$ cat config.mk
export PLATFORM = asap7
export DESIGN_NAME = dma_copy_engine_flat
export DESIGN_NICKNAME = d
export VERILOG_FILES = /design/src/rtl/dma_copy_engine_if.sv /design/src/rtl/dma_copy_engine.sv /design/src/flat_wrapper.sv
export SDC_FILE = /design/constraint.sdc
export NUM_CORES = 1
export LEC_CHECK = 0
export BUFFER_PORTS_ARGS = -buffer_cell BUFx2_ASAP7_75t_R
export CAP_MARGIN = 10
export CORE_AREA = 1 1 17.6 17.8
export CORNER = TC
export CTS_BUF_LIST = BUFx4_ASAP7_75t_R
export DETAILED_ROUTE_END_ITERATION = 10
export DIE_AREA = 0 0 18.6 18.8
export HOLD_SLACK_MARGIN = 5.0
export PLACE_DENSITY = 0.73
export SLEW_MARGIN = 20
export SYNTH_ARGS = -nofsm -noshare
export SYNTH_HDL_FRONTEND = slang
export SYNTH_SLANG_ARGS = --single-unit
$ cat constraint.sdc
# times in ps, capacitances in fF
create_clock -name clk -period 640 [get_ports clk]
set_clock_uncertainty 15 [all_clocks]
set_input_delay 128 -clock clk [delete_from_list [all_inputs] [get_ports clk]]
set_output_delay 128 -clock clk [all_outputs]
set_load 0.5 [all_outputs]
$ cat src/rtl/dma_copy_engine_if.sv
// dma_copy_engine_if: data-memory bus between the copy engine (master) and the RAM/peripheral responder (slave)
interface dma_copy_engine_if #(
  parameter int ADDR_W = 32
);
  logic              bus_req_o;
  logic              bus_gnt_i;
  logic              bus_en_o;
  logic              bus_we_o;
  logic [ADDR_W-1:0] bus_addr_o;
  logic [31:0]       bus_wdata_o;
  logic [31:0]       bus_rdata_i;
  modport master (
    output bus_req_o, bus_en_o, bus_we_o, bus_addr_o, bus_wdata_o,
    input  bus_gnt_i, bus_rdata_i
  );
  modport slave (
    input  bus_req_o, bus_en_o, bus_we_o, bus_addr_o, bus_wdata_o,
    output bus_gnt_i, bus_rdata_i
  );
endinterface

$ cat src/rtl/dma_copy_engine.sv
// dma_copy_engine: word-granular block-copy bus initiator; define DMA_IRQ_EN to enable the sticky completion interrupt irq_o
module dma_copy_engine #(
  parameter int                ADDR_W      = 32,
  parameter int                LEN_W       = 10,
  parameter logic [ADDR_W-1:0] PERIPH_BASE = 32'h40000000
) (
  input  logic              clk,
  input  logic              rst_n,
  input  logic              start_i,
  input  logic [ADDR_W-1:0] src_addr_i,
  input  logic [ADDR_W-1:0] dst_addr_i,
  input  logic [LEN_W-1:0]  len_i,
  input  logic              abort_i,
  input  logic              irq_clr_i,
  dma_copy_engine_if.master bus,
  output logic              busy_o,
  output logic              done_o,
  output logic              err_o,
  output logic              irq_o
);
  typedef enum logic [2:0] {IDLE, REQ, RD, WR, FIN} state_t;
  state_t            state_q, state_d;
  logic [ADDR_W-1:0] src_q, src_d, dst_q, dst_d;
  logic [LEN_W-1:0]  cnt_q, cnt_d;
  logic [31:0]       data_q, data_d;
  logic              err_q, err_d, abort_q, abort_d;
  logic [ADDR_W:0]   len_bytes, src_end, dst_end, base_ext;
  logic              misaligned, out_of_range, bad_cmd, in_xfer;
  assign len_bytes    = {{(ADDR_W-LEN_W-1){1'b0}}, len_i, 2'b00};
  assign src_end      = {1'b0, src_addr_i} + len_bytes;
  assign dst_end      = {1'b0, dst_addr_i} + len_bytes;
  assign base_ext     = {1'b0, PERIPH_BASE};
  assign misaligned   = |src_addr_i[1:0] | |dst_addr_i[1:0];
  // last byte addr+4len-1 reaches the peripheral window exactly when the exclusive end exceeds the base
  assign out_of_range = (len_i != '0) && ((src_end > base_ext) || (dst_end > base_ext));
  assign bad_cmd      = misaligned | out_of_range;
  assign in_xfer      = (state_q == REQ) || (state_q == RD) || (state_q == WR);
  assign err_o        = err_q;
  // next-state, datapath updates and bus/status outputs
  always_comb begin
    state_d          = state_q;
    src_d            = src_q;
    dst_d            = dst_q;
    cnt_d            = cnt_q;
    data_d           = data_q;
    err_d            = err_q | (in_xfer & abort_i);
    abort_d          = abort_q | (in_xfer & abort_i);
    bus.bus_req_o    = 1'b0;
    bus.bus_en_o     = 1'b0;
    bus.bus_we_o     = 1'b0;
    bus.bus_addr_o   = '0;
    bus.bus_wdata_o  = '0;
    busy_o           = state_q != IDLE;
    done_o           = state_q == FIN;
    case (state_q)
      IDLE: begin
        if (start_i) begin
          src_d   = src_addr_i;
          dst_d   = dst_addr_i;
          cnt_d   = len_i;
          err_d   = bad_cmd;
          abort_d = 1'b0;
          state_d = (bad_cmd || len_i == '0) ? FIN : REQ;
        end
      end
      REQ: begin
        bus.bus_req_o = 1'b1;
        state_d       = (abort_i || abort_q) ? FIN : bus.bus_gnt_i ? RD : REQ;
      end
      RD: begin
        bus.bus_req_o  = 1'b1;
        bus.bus_en_o   = bus.bus_gnt_i;
        bus.bus_addr_o = bus.bus_gnt_i ? src_q : '0;
        if (bus.bus_gnt_i) begin
          data_d  = bus.bus_rdata_i;
          state_d = WR;
        end
      end
      WR: begin
        bus.bus_req_o   = 1'b1;
        bus.bus_en_o    = bus.bus_gnt_i;
        bus.bus_we_o    = bus.bus_gnt_i;
        bus.bus_addr_o  = bus.bus_gnt_i ? dst_q : '0;
        bus.bus_wdata_o = bus.bus_gnt_i ? data_q : '0;
        if (bus.bus_gnt_i) begin
          src_d   = src_q + ADDR_W'(4);
          dst_d   = dst_q + ADDR_W'(4);
          cnt_d   = cnt_q - LEN_W'(1);
          state_d = (cnt_q == LEN_W'(1) || abort_q || abort_i) ? FIN : RD;
        end
      end
      FIN:     state_d = IDLE;
      default: state_d = IDLE;
    endcase
  end
  // state, pointers, counter, data and status registers
  always_ff @(posedge clk) begin
    if (!rst_n) begin
      state_q <= IDLE;
      src_q   <= '0;
      dst_q   <= '0;
      cnt_q   <= '0;
      data_q  <= '0;
      err_q   <= 1'b0;
      abort_q <= 1'b0;
    end else begin
      state_q <= state_d;
      src_q   <= src_d;
      dst_q   <= dst_d;
      cnt_q   <= cnt_d;
      data_q  <= data_d;
      err_q   <= err_d;
      abort_q <= abort_d;
    end
  end
`ifdef DMA_IRQ_EN
  logic irq_q, irq_d;
  // sticky interrupt: set on completion, cleared by irq_clr_i, set wins a tie
  always_comb irq_d = (state_q == FIN) | (irq_q & ~irq_clr_i);
  // interrupt register
  always_ff @(posedge clk) irq_q <= rst_n ? irq_d : 1'b0;
  assign irq_o = irq_q | (state_q == FIN);
`else
  logic unused_irq_clr;
  assign unused_irq_clr = irq_clr_i;
  assign irq_o          = 1'b0;
`endif
endmodule

$ cat src/flat_wrapper.sv
// flat-port wrapper written by rule: the top's interface ports become plain ports
module dma_copy_engine_flat 
#(
  parameter int                ADDR_W      = 32,
  parameter int                LEN_W       = 10,
  parameter logic [ADDR_W-1:0] PERIPH_BASE = 32'h40000000
)
  (clk, rst_n, start_i, src_addr_i, dst_addr_i, len_i, abort_i, irq_clr_i, busy_o, done_o, err_o, irq_o, bus_bus_req_o, bus_bus_en_o, bus_bus_we_o, bus_bus_addr_o, bus_bus_wdata_o, bus_bus_gnt_i, bus_bus_rdata_i);
  dma_copy_engine_if #(.ADDR_W(ADDR_W)) bus_i ();
  input  logic clk;
  input  logic rst_n;
  input  logic start_i;
  input  logic [ADDR_W-1:0] src_addr_i;
  input  logic [ADDR_W-1:0] dst_addr_i;
  input  logic [LEN_W-1:0] len_i;
  input  logic abort_i;
  input  logic irq_clr_i;
  output logic busy_o;
  output logic done_o;
  output logic err_o;
  output logic irq_o;
  output wire logic [$bits(bus_i.bus_req_o)-1:0] bus_bus_req_o;
  output wire logic [$bits(bus_i.bus_en_o)-1:0] bus_bus_en_o;
  output wire logic [$bits(bus_i.bus_we_o)-1:0] bus_bus_we_o;
  output wire logic [$bits(bus_i.bus_addr_o)-1:0] bus_bus_addr_o;
  output wire logic [$bits(bus_i.bus_wdata_o)-1:0] bus_bus_wdata_o;
  input wire logic [$bits(bus_i.bus_gnt_i)-1:0] bus_bus_gnt_i;
  input wire logic [$bits(bus_i.bus_rdata_i)-1:0] bus_bus_rdata_i;
  assign bus_bus_req_o = bus_i.bus_req_o;
  assign bus_bus_en_o = bus_i.bus_en_o;
  assign bus_bus_we_o = bus_i.bus_we_o;
  assign bus_bus_addr_o = bus_i.bus_addr_o;
  assign bus_bus_wdata_o = bus_i.bus_wdata_o;
  assign bus_i.bus_gnt_i = bus_bus_gnt_i;
  assign bus_i.bus_rdata_i = bus_bus_rdata_i;
  dma_copy_engine #(.ADDR_W(ADDR_W), .LEN_W(LEN_W), .PERIPH_BASE(PERIPH_BASE)) u_core (.clk(clk), .rst_n(rst_n), .start_i(start_i), .src_addr_i(src_addr_i), .dst_addr_i(dst_addr_i), .len_i(len_i), .abort_i(abort_i), .irq_clr_i(irq_clr_i), .bus(bus_i), .busy_o(busy_o), .done_o(done_o), .err_o(err_o), .irq_o(irq_o));
endmodule
# Yosys cells after proc, flatten, opt, wreduce, memory -nomap -nowiden
# Cells that the tools add are included.
dict set report classes {
  n_bitwise 5
  n_lt_le_gt_ge 2
  n_mux 29
  reduce_logical 20
  addsub 5
  n_eq_ne 8
}
# op n
set ops {}
lappend ops {{$mux 32} 8}
lappend ops {{$pmux 32 s2} 3}
lappend ops {{$add 32x12->33} 2}
lappend ops {{$gt 33x31->1 const B} 2}
lappend ops {{$add 32x3->32 const B} 2}
lappend ops {{$mux 10} 2}
lappend ops {{$pmux 10 s2} 1}
lappend ops {{$mux 3} 6}
lappend ops {{$pmux 3 s4} 1}
lappend ops {{$eq 10x1->1 const B} 1}
lappend ops {{$logic_not 10->1} 1}
lappend ops {{$reduce_bool 10->1} 1}
lappend ops {{$sub 10x1->10 const B} 1}
lappend ops {{$logic_or 1x1->1} 7}
lappend ops {{$mux 1} 7}
lappend ops {{$eq 3x2->1 const B} 2}
lappend ops {{$ne 2x2->1 const B} 3}
lappend ops {{$reduce_and 3->1} 2}
lappend ops {{$reduce_or 2->1} 3}
lappend ops {{$or 1x1->1} 4}
lappend ops {{$eq 3x1->1 const B} 1}
lappend ops {{$eq 3x3->1 const B} 1}
lappend ops {{$logic_not 3->1} 1}
lappend ops {{$reduce_bool 3->1} 1}
lappend ops {{6 further kinds} 6}
dict set report totals {
  output_inout_bits 71
  regBits 111
  elab_cells 76
  input_bits 112
}

# Longest topological paths before layout
# Gate-level depths: netlist (run 1).
dict set report depth {
  ltp_word 9
  ltp_mapped 13
  depth_no_buf 11
}

# Worst setup path before layout (run 1)
# No wires, ideal clock.
dict set report synth_timing {
  path_type {input-to-reg}
  from {input len_i[5]}
  to {register u_core.state_q[0]}
  t_arrival_ps 543.9
  setup_time_ps 20.4
  cell_stages 12
  path_buffers 1
  required_time_ps 604.6
  path_slack_ps 60.8
  path_cell_list {BUFx3 -> XOR2x2 -> AND4x1 -> AO21x1 -> AOI221x1 -> OR5x1 -> XNOR2x1 -> OR5x1 -> OR5x1 -> AO22x1 -> OR3x1 -> AOI221x1}
}
dict set report synth_between {
  elab_chain_cells 9
  elab_cells_between_ends 13
  cone_classes {add/sub: 2; order compare: 2; mux: 3; bitwise: 1; reduce/logical: 5}
}
# item line
set synth_lines {}
lappend synth_lines {{start, declared} flat_wrapper.sv:15} ;# input logic [LEN_W-1:0] len_i;
lappend synth_lines {{$add 32x12->33, on equally long branches} {dma_copy_engine.sv:30, dma_copy_engine.sv:31}}
lappend synth_lines {{$gt 33x31->1} dma_copy_engine.sv:35} ;# assign out_of_range = (len_i != '0) && ((src_end > base_ext) || (dst_end > base_ext));
lappend synth_lines {{$logic_or 1x1->1} dma_copy_engine.sv:35}
lappend synth_lines {{$logic_and 1x1->1} dma_copy_engine.sv:35}
lappend synth_lines {{$or 1x1->1} dma_copy_engine.sv:36} ;# assign bad_cmd = misaligned | out_of_range;
lappend synth_lines {{$logic_or 1x1->1 *} dma_copy_engine.sv:63} ;# state_d = (bad_cmd || len_i == '0) ? FIN : REQ;
lappend synth_lines {{$mux 3 *} dma_copy_engine.sv:63}
lappend synth_lines {{$mux 3 *} dma_copy_engine.sv:57} ;# if (start_i) begin
lappend synth_lines {{$pmux 3 s4 *} dma_copy_engine.sv:55} ;# case (state_q)
lappend synth_lines {{end signal, assigned} dma_copy_engine.sv:107} ;# state_q <= state_d;
lappend synth_lines {{end, declared} dma_copy_engine.sv:22} ;# state_t state_q, state_d;
# Every way passes the cells marked *; elsewhere a longest branch is shown, timed or not. The select of a mux whose other input is x is not followed.
# A chain may end at the register's enable or synchronous reset.

# Final worst setup path (run 1)
dict set report layout_timing {
  from {register u_core.dst_q[2]}
  to {register u_core.dst_q[31]}
}
dict set report layout_between {
  elab_chain_cells 3
}
# item line
set layout_lines {}
lappend layout_lines {{start, declared} dma_copy_engine.sv:23} ;# logic [ADDR_W-1:0] src_q, src_d, dst_q, dst_d;
lappend layout_lines {{start signal, assigned} dma_copy_engine.sv:109} ;# dst_q <= dst_d;
lappend layout_lines {{$add 32x3->32} dma_copy_engine.sv:87} ;# dst_d = dst_q + ADDR_W'(4);
lappend layout_lines {{$mux 32} dma_copy_engine.sv:85} ;# if (bus.bus_gnt_i) begin
lappend layout_lines {{$pmux 32 s2} dma_copy_engine.sv:55}
# Every way passes these cells. The select of a mux whose other input is x is not followed.

==> results.py, run 1 <==
metrics = {
    "floorplan": {
        "core_area_um2": 272,
        "die-area_um2": 350,
        "initial_utilization_pct": 49.8,
        "fp-row-count": 61,
        "io-pin-count": 183,
        "die_y_um": 18.8,
        "die_w_um": 18.6,
    },
    "cts": {
        "clockBufferDepth": 2,
        "cts.sinks": 111,
        "postCtsResizedCells": 0,
        "root_buffer": "BUFx4",
        "htree_levels": 3,
        "clk_latency_ps": 74,
        "cts.clk_slew.worst_paths_ps": 37,
        "numCtsBuffers": 9,
        "cts_tree": "built",
        "cts_hold_buf": 0,
        "post-cts-setup-buffers": 0,
    },
    "power": {
        "p_leak_nw": 129,
        "power_density_nw_per_um2": 5990,
        "total_power_mw": 0.899,
        "ir_worst_vdd_v": 0.00428,
    },
    "finish": {
        "num_antenna_cells": 0,
        "fin_nets": 1405,
        "area_growth_syn_to_layout_pct": 10.6,
        "drive_above_1_share_pct": 42.2,
        "finalInstanceArea_um2": 150,
        "stdcell_count": 1420,
        "final_util_pct": 55.1,
    },
    "routing": {
        "detail_route.iter0.violations": 415,
        "drc": 0,
        "wire_per_inst_um": 2.38,
        "ant_nets": 0,
        "avgViaCountPerCell": 8.12,
        "dr_wl_m3_um": 1570,
        "wl_m2_um": 1280,
        "wirelength_um": 3380,
        "wl_m4_um": 446,
        "vias": 11500,
        "first_pass_iters": 4,
    },
    "yosys": {
        "yosys_warnings": 1,
        "syn_inst": 1172,
        "ys_async_sr_fraction_pct": 0,
        "synth_area_um2": 136,
        "synth_fp_nets": 1284,
        "yosysSeqAreaShare_pct": 23.9,
        "ys_seq_elements": 111,
        "syn_avg_cell_area_um2": 0.116,
        "synth_cell_types": 37,
        "synthFlopType": "DFFHQNx1",
    },
    "grt": {
        "gr-usage-m4_pct": 3.69,
        "grt_pass1_wl_um": 5200,
        "grt-busiest-layer": "M2",
        "grtUsagem3_pct": 22.1,
        "overflow": 0,
        "grt_start_max_net_pins": 65,
        "grt_use_total_pct": 11.4,
        "grt_use_m2_pct": 27.8,
        "grt_pass1_vias": 10400,
    },
    "timing": {
        "worst_hold_slack_ps": 55.4,
        "slew-limit-headroom_pct": 36.7,
        "finalSetupTns_ps": 0,
        "fin_crit_sh_pct": 86.2,
        "timing.final.hold_violations": 0,
        "min_period_ps": 552,
        "fin_ws_ps": 88.2,
        "max_freq_ghz": 1.81,
        "maxSlewViolCount": 0,
        "worst_pin_slew_ps": 203,
        "rsz0062_at_grt": "no",
        "setup_violations": 0,
    },
    "placed_design": {
        "portBuffers": 180,
        "dp_hpwl_um": 2520,
        "dpl-instance-area_um2": 148,
        "pre_cts_ws_ps": 32.8,
        "dpl.cell_count": 1404,
        "place_congestion": 0.565,
    },
    "worst_setup_path": {
        "crit_path_max_fanout": 6,
        "worst_ep_required_time_ps": 685,
        "worstPathArrival_ps": 597,
        "path_class": "flip-flop to flip-flop",
        "crit_path_end_kind": "flip-flop",
        "crit_path_start_kind": "flip-flop",
    },
    "flow_run": {
        "max_cap_viol_count": 0,
    },
    "worst_hold_path": {
        "hold_path.class": "flip-flop to flip-flop",
    },
    "run_status": {
        "status": "completed",
    },
}
state kept, by name, indices dropped and copies added (netlist names):
signal,cells
u_core.data_q,32
u_core.dst_q,32
u_core.src_q,32
u_core.cnt_q,10
u_core.state_q,3
u_core.abort_q,1
u_core.err_o,1
path summary, 6_finish.rpt:
| kind | startpoint | endpoint | slack, ps | cells after the start |
|---|---|---|---|---|
| setup / recovery | u_core.dst_q[2] | u_core.dst_q[31] | 88 | 11 |
| hold / removal | u_core.cnt_q[2] | u_core.cnt_q[2] | 55 | 2 |
| setup reg to reg | u_core.dst_q[2] | u_core.dst_q[31] | 88 | 11 |
| hold reg to reg | u_core.cnt_q[2] | u_core.cnt_q[2] | 55 | 2 |
cell type report:
| class | instances | area [µm²] |
|---|---|---|
| clock buffer | 9 | 0.919 |
| clock inverter | 7 | 1.52 |
| fill | 1498 | 122 |
| inverter | 81 | 3.56 |
| multi-input combinational | 892 | 93.1 |
| sequential | 111 | 32.4 |
| tap | 122 | 3.56 |
| tie | 1 | 0.0437 |
| timing repair buffer | 197 | 14.9 |
cell usage in the layout, fill, tap and decap left out, types with 13 or more instances in the layout:
master	n
AOI21x1	17
OA211x2	107
INVx1	80
BUFx3	13
AND2x2	86
OA21x2	47
OAI21x1	19
XOR2x2	34
BUFx2	180
OR2x2	30
XNOR2x2	13
OR3x1	42
NAND2x1	101
AND4x1	31
AO22x1	37
NOR2x1	71
AO21x1	105
OR4x1	19
DFFHQNx1	111
AND3x1	51
cell families after synthesis:
group	count (synthesis)	synth area share, %
XOR/XNOR	48	5.69
AND/OR/NAND/NOR	456	30.6
flip-flops	111	23.9
adder cells (fa/ha/maj)	8	0.774
buffers and inverters	168	7.42
other	1	0.0323
AO/OA/AOI/OAI	380	31.6
layer usage:
| metal | vias to the layer above | part of all wire, % |
|---|---|---|
| M3 | 847 | 46 |
| M4 | 86 | 13 |
| M5 | 0 | 2.6 |
| M2 | 6139 | 38 |
| M6 | 0 | 0 |
| M7 | - | 0 |
| M1 | 4455 | - |
Yosys cell counts (all sizes together) (12+ instances only):
| master | n | area, µm² |
|---|---|---|
| DFFHQN | 111 | 32.4 |
| OA211 | 107 | 12.5 |
| AO21 | 106 | 9.27 |
| NAND2 | 101 | 8.84 |
| BUF | 87 | 6.52 |
| AND2 | 86 | 7.52 |
| INV | 81 | 3.54 |
| NOR2 | 71 | 6.21 |
| AND3 | 51 | 4.46 |
| OA21 | 47 | 4.80 |
| OR3 | 42 | 3.67 |
| AO22 | 37 | 4.86 |
| XOR2 | 34 | 5.45 |
| AND4 | 31 | 3.16 |
| OR2 | 30 | 2.62 |
| OAI21 | 19 | 2.22 |
| OR4 | 19 | 1.94 |
| AOI21 | 17 | 1.98 |
| XNOR2 | 14 | 2.26 |
| AO221 | 12 | 1.75 |
| AO32 | 12 | 1.40 |
| OR5 | 12 | 1.40 |
power breakdown:
part	total, mW	switching (mW)	internal [mW]
clock	0.121	0.0856	0.0358
sequential	0.353	0.0595	0.293
combinational	0.424	0.208	0.216
total	0.899	0.353	0.545
critical path, cell delays in order, from the launching register on:
cell	delay (ps)
DFFHQNx1	75
OR3x1	52
OR4x1	56
OR4x1	60
OR5x1	65
OR3x1	45
OR3x1	35
OR2x2	30
OR5x1	52
OAI21x1	10
AO21x1	20
AND2x2	19
Note: power is estimated with default switching activity, not from simulation.
==> run 2, diff against run 1 <==
--- a/config.mk
+++ b/config.mk
@@ -14,6 +14,7 @@
 export DIE_AREA = 0 0 18.6 18.8
 export HOLD_SLACK_MARGIN = 5.0
 export PLACE_DENSITY = 0.73
+export RECOVER_POWER = 100
 export SLEW_MARGIN = 20
 export SYNTH_ARGS = -nofsm -noshare
 export SYNTH_HDL_FRONTEND = slang
==> run 2 against run 1 <==
The flow now finishes with violations (slew limit). Sequential power about the same. Core utilization down 0.070 points. Clock-buffer cell count unchanged. Flip-flop and latch count unchanged. Total power up 0.26%. Final area down 0.13%. First-iteration DRC count down 13%. Hold slack better by 0.077 ps. Wire length about the same. Final cell count unchanged.
==> results.py, run 2 (synthesis gave the netlist of run 1 again) <==
metrics = {
    "run_status": {
        "status": "finished, violations left",
        "violations": "slew limit",
    },
    "timing": {
        "max_freq_ghz": 1.75,
        "fin_crit_sh_pct": 89.5,
        "setup_violations": 0,
        "maxSlewViolCount": 50,
        "slew-limit-headroom_pct": -7.22,
        "finalSetupTns_ps": 0,
        "min_period_ps": 573,
        "worst_pin_slew_ps": 343,
        "timing.final.hold_violations": 0,
        "rsz0062_at_grt": "no",
        "worst_hold_slack_ps": 55.5,
    },
    "cts": {
        "cts_tree": "built",
        "cts.clk_slew.worst_paths_ps": 40,
        "post-cts-setup-buffers": 0,
        "cts_hold_buf": 0,
        "cts.sinks": 111,
        "postCtsResizedCells": 0,
        "numCtsBuffers": 9,
        "clockBufferDepth": 2,
        "htree_levels": 3,
        "clk_latency_ps": 74,
        "root_buffer": "BUFx4",
    },
    "worst_setup_path": {
        "path_class": "flip-flop to flip-flop",
        "crit_path_start_kind": "flip-flop",
        "crit_path_end_kind": "flip-flop",
        "crit_path_max_fanout": 49,
        "worstPathArrival_ps": 623,
        "worst_ep_required_time_ps": 690,
        "r2r_cells": 8,
        "crit_path_end": "u_core.cnt_q[1]",
        "rr_endpoint": "u_core.cnt_q[1]",
        "reg2reg_setup_slack_ps": 67,
        "crit_path_start": "u_core.state_q[1]",
        "reg2reg_from": "u_core.state_q[1]",
    },
    "placed_design": {
        "portBuffers": 180,
        "place_congestion": 0.565,
        "dp_hpwl_um": 2520,
        "dpl-instance-area_um2": 148,
    },
    "routing": {
        "first_pass_iters": 4,
        "drc": 0,
        "vias": 11600,
        "detail_route.iter0.violations": 361,
        "ant_nets": 0,
        "avgViaCountPerCell": 8.14,
        "wire_per_inst_um": 2.38,
        "wirelength_um": 3380,
    },
    "power": {
        "p_leak_nw": 129,
        "power_density_nw_per_um2": 6010,
        "ir_worst_vdd_v": 0.00429,
        "total_power_mw": 0.901,
    },
    "worst_hold_path": {
        "hold_path.class": "flip-flop to flip-flop",
    },
    "floorplan": {
        "core_area_um2": 272,
        "initial_utilization_pct": 49.8,
        "die_w_um": 18.6,
        "die-area_um2": 350,
        "fp-row-count": 61,
        "io-pin-count": 183,
        "die_y_um": 18.8,
    },
    "finish": {
        "reg_top3": "u_core.data_q: 32 flops, u_core.dst_q: 32 flops, u_core.src_q: 32 flops",
        "fin_nets": 1405,
        "num_antenna_cells": 0,
        "finalInstanceArea_um2": 150,
        "drive_above_1_share_pct": 42.1,
        "area_growth_syn_to_layout_pct": 10.5,
        "final_cell_mix": "BUFx2 (188), DFFHQNx1 (111), OA211x2 (107)",
        "layout_commonest_cell": "BUFx2",
    },
    "grt": {
        "grt_use_total_pct": 11.4,
        "overflow": 0,
        "grt_pass1_wl_um": 5200,
        "grt_pass1_vias": 10400,
        "grt_start_max_net_pins": 65,
    },
    "flow_run": {
        "max_cap_viol_count": 0,
    },
}
run 2: routing by layer:
metal,vias up,track usage (%),wire (µm)
M1,4455,-,-
M2,6180,27.8,1270
M3,835,22.1,1580
M4,88,3.69,441
M5,0,2.31,88
M6,0,0,0
M7,-,0,0
run 2: area by class of cell:
type / instances / area, µm²
Multi-Input combinational cell: 892 / 93.1
Sequential cell: 111 / 32.4
Timing Repair Buffer: 197 / 14.7
Clock buffer: 9 / 0.919
Inverter: 81 / 3.56
Clock inverter: 7 / 1.52
Fill cell: 1505 / 122
Tap cell: 122 / 3.56
Tie cell: 1 / 0.0437
run 2: worst min path at each step:
stage          slack (ps)        startpoint  cells past startpoint                to
2_1_floorplan          52  u_core.src_q[11]                      2  u_core.src_q[11]
3_3_place_gp           55  u_core.src_q[11]                      2  u_core.src_q[11]
3_5_place_dp           55   u_core.cnt_q[2]                      2   u_core.cnt_q[2]
4_1_cts                54   u_core.cnt_q[2]                      2   u_core.cnt_q[2]
5_1_grt                57   u_core.cnt_q[2]                      2   u_core.cnt_q[2]
6_report               55   u_core.cnt_q[2]                      2   u_core.cnt_q[2]
run 2: power breakdown:
group / total, mW / internal, mW / switching [mW]
Clock: 0.122 / 0.0358 / 0.0859
Combinational: 0.426 / 0.218 / 0.208
Sequential: 0.353 / 0.293 / 0.0596
run 2: critical path, stage by stage, from the launching register on:
cell      delay (ps)
DFFHQNx1          88
INVx1             31
AND3x1            35
BUFx2             57
AO21x1           174
BUFx2             85
OA21x2            32
OA22x2            23
NOR2x1            10
run 2: metrics by stage:
step                utilization (%)  worst slack [ps]  cells
floorplan                         -              60.8   1172
global placement               54.2              34.1   1404
detailed placement             54.2              32.8   1404
CTS                            55.1              93.4   1420
global route                   55.0              50.1   1420
finish                         55.0              67.1   1420
==> run 3, diff against run 2 <==
--- a/config.mk
+++ b/config.mk
@@ -7,13 +7,12 @@
 export LEC_CHECK = 0
 export BUFFER_PORTS_ARGS = -buffer_cell BUFx2_ASAP7_75t_R
 export CAP_MARGIN = 10
-export CORE_AREA = 1 1 17.6 17.8
+export CORE_AREA = 1 1 24.4 24.6
 export CORNER = TC
 export CTS_BUF_LIST = BUFx4_ASAP7_75t_R
 export DETAILED_ROUTE_END_ITERATION = 10
-export DIE_AREA = 0 0 18.6 18.8
+export DIE_AREA = 0 0 25.4 25.6
 export HOLD_SLACK_MARGIN = 5.0
-export PLACE_DENSITY = 0.73
 export RECOVER_POWER = 100
 export SLEW_MARGIN = 20
 export SYNTH_ARGS = -nofsm -noshare
==> run 3 against run 2 <==
The flow still finishes with violations (slew limit). Flip-flop and latch count is the same. Via count increased by 1.9%. Hold slack gained 0.28 ps. Largest cell class unchanged.
==> results.py, run 3 (synthesis gave the netlist of run 1 again) <==
metrics = {
    "routing": {
        "wirelength_um": 3930,
        "ant_nets": 0,
        "detail_route.iter0.violations": 298,
        "dr_wl_m3_um": 1770,
        "drc": 0,
        "first_pass_iters": 5,
        "vias": 11800,
        "wl_m4_um": 413,
        "avgViaCountPerCell": 7.94,
        "wl_m2_um": 1560,
        "wire_per_inst_um": 2.65,
    },
    "timing": {
        "maxSlewViolCount": 55,
        "fin_crit_sh_pct": 86.9,
        "timing.final.hold_violations": 0,
        "max_freq_ghz": 1.80,
        "slew-limit-headroom_pct": -23.9,
        "rsz0062_at_grt": "no",
        "finalSetupTns_ps": 0,
        "worst_pin_slew_ps": 397,
        "setup_violations": 0,
        "min_period_ps": 556,
        "worst_hold_slack_ps": 55.8,
    },
    "cts": {
        "cts.sinks": 111,
        "clockBufferDepth": 2,
        "numCtsBuffers": 9,
        "htree_levels": 3,
        "cts_tree": "built",
        "clk_latency_ps": 75,
        "root_buffer": "BUFx4",
        "post-cts-setup-buffers": 0,
        "postCtsResizedCells": 0,
        "cts_hold_buf": 0,
        "cts.clk_slew.worst_paths_ps": 35,
    },
    "floorplan": {
        "core_area_um2": 548,
        "die-area_um2": 650,
        "initial_utilization_pct": 24.7,
        "die_w_um": 25.4,
        "fp-row-count": 87,
        "io-pin-count": 183,
        "die_y_um": 25.6,
    },
    "placed_design": {
        "place_congestion": 0.580,
        "portBuffers": 180,
        "dp_hpwl_um": 3060,
        "dpl-instance-area_um2": 150,
    },
    "finish": {
        "reg_top3": "u_core.data_q: 32 flops, u_core.dst_q: 32 flops, u_core.src_q: 32 flops",
        "area_growth_syn_to_layout_pct": 11.7,
        "final_cell_mix": "BUFx2 (192), DFFHQNx1 (111), OA211x2 (107)",
        "finalInstanceArea_um2": 151,
        "drive_above_1_share_pct": 42.6,
        "fin_nets": 1416,
        "layout_commonest_cell": "BUFx2",
        "num_antenna_cells": 0,
        "nFillCells": 2501,
    },
    "flow_run": {
        "max_cap_viol_count": 0,
    },
    "worst_hold_path": {
        "hold_path.class": "flip-flop to flip-flop",
    },
    "run_status": {
        "violations": "slew limit",
        "status": "finished, violations left",
    },
    "worst_setup_path": {
        "path_class": "flip-flop to flip-flop",
        "worst_ep_required_time_ps": 695,
        "worstPathArrival_ps": 611,
        "crit_path_end_kind": "flip-flop",
        "crit_path_max_fanout": 8,
        "crit_path_start_kind": "flip-flop",
    },
    "grt": {
        "grt_use_total_pct": 7.19,
        "overflow": 0,
        "grt_pass1_vias": 10600,
        "grt_pass1_wl_um": 5830,
        "grt_start_max_net_pins": 69,
    },
    "power": {
        "sequentialPowerShare_pct": 39.6,
        "p_sw_mw": 0.344,
        "swShare_pct": 38.6,
        "ir_worst_vdd_v": 0.00131,
        "p_leak_nw": 129,
        "combPwrFrac_pct": 48.2,
        "intPower_mw": 0.548,
        "power_density_nw_per_um2": 5890,
        "pwr-share-clk_pct": 12.2,
    },
}
[run 3: final cells by class]
type	instances	area (µm²)	share of cell area [%]
inverters	81	3.56	2.35
well taps	174	5.07	3.35
clock inverters	5	0.627	0.414
clock buffers	11	1.12	0.741
repair buffers	208	15.5	10.2
flip-flops and latches	111	32.4	21.4
tie cells	1	0.0437	0.0289
multi-input cells	892	93.1	61.5
[run 3: per-stage QoR]
step	power, mW	instances	setup slack (ps)	utilization [%]
after CTS	0.891	1483	89.0	27.7
after detailed placement	0.788	1467	32.8	27.3
final	0.892	1483	84.0	27.6
after global routing	0.927	1483	72.7	27.6
after global placement	0.784	1467	32.2	27.3
after floorplan	0.721	1172	60.8	-
[run 3: critical path, stage by stage (launching register included)]
cell      delay, ps
DFFHQNx1         69
OR3x1            48
OR5x1            65
OR5x1            70
OR4x1            67
OR3x1            49
OR3x1            42
OR2x2            33
OR4x1            39
OA21x2           18
OA211x2          31
[run 3: power groups by stage]
stage	sequential (mW)	clock (mW)	combinational, mW
global placement	0.362	0	0.422
floorplan	0.349	0	0.372
global route	0.358	0.118	0.451
finish	0.353	0.109	0.430
detailed placement	0.363	0	0.425
CTS	0.353	0.111	0.427
[run 3: path summary, 6_finish.rpt]
path / startpoint / end / slack [ps] / cells past startpoint
setup / recovery: u_core.src_q[2] / u_core.src_q[31] / 84 / 10
hold / removal: u_core.cnt_q[2] / u_core.cnt_q[2] / 56 / 2
setup reg to reg: u_core.src_q[2] / u_core.src_q[31] / 84 / 10
hold reg to reg: u_core.cnt_q[2] / u_core.cnt_q[2] / 56 / 2
[run 3: layer usage]
layer | vias to the layer above | global-route usage [%]
M1 | 4478 | -
M2 | 6406 | 16.8
M3 | 750 | 13.3
M4 | 142 | 2.48
M5 | 2 | 2.76
M6 | 0 | 0
M7 | - | 0
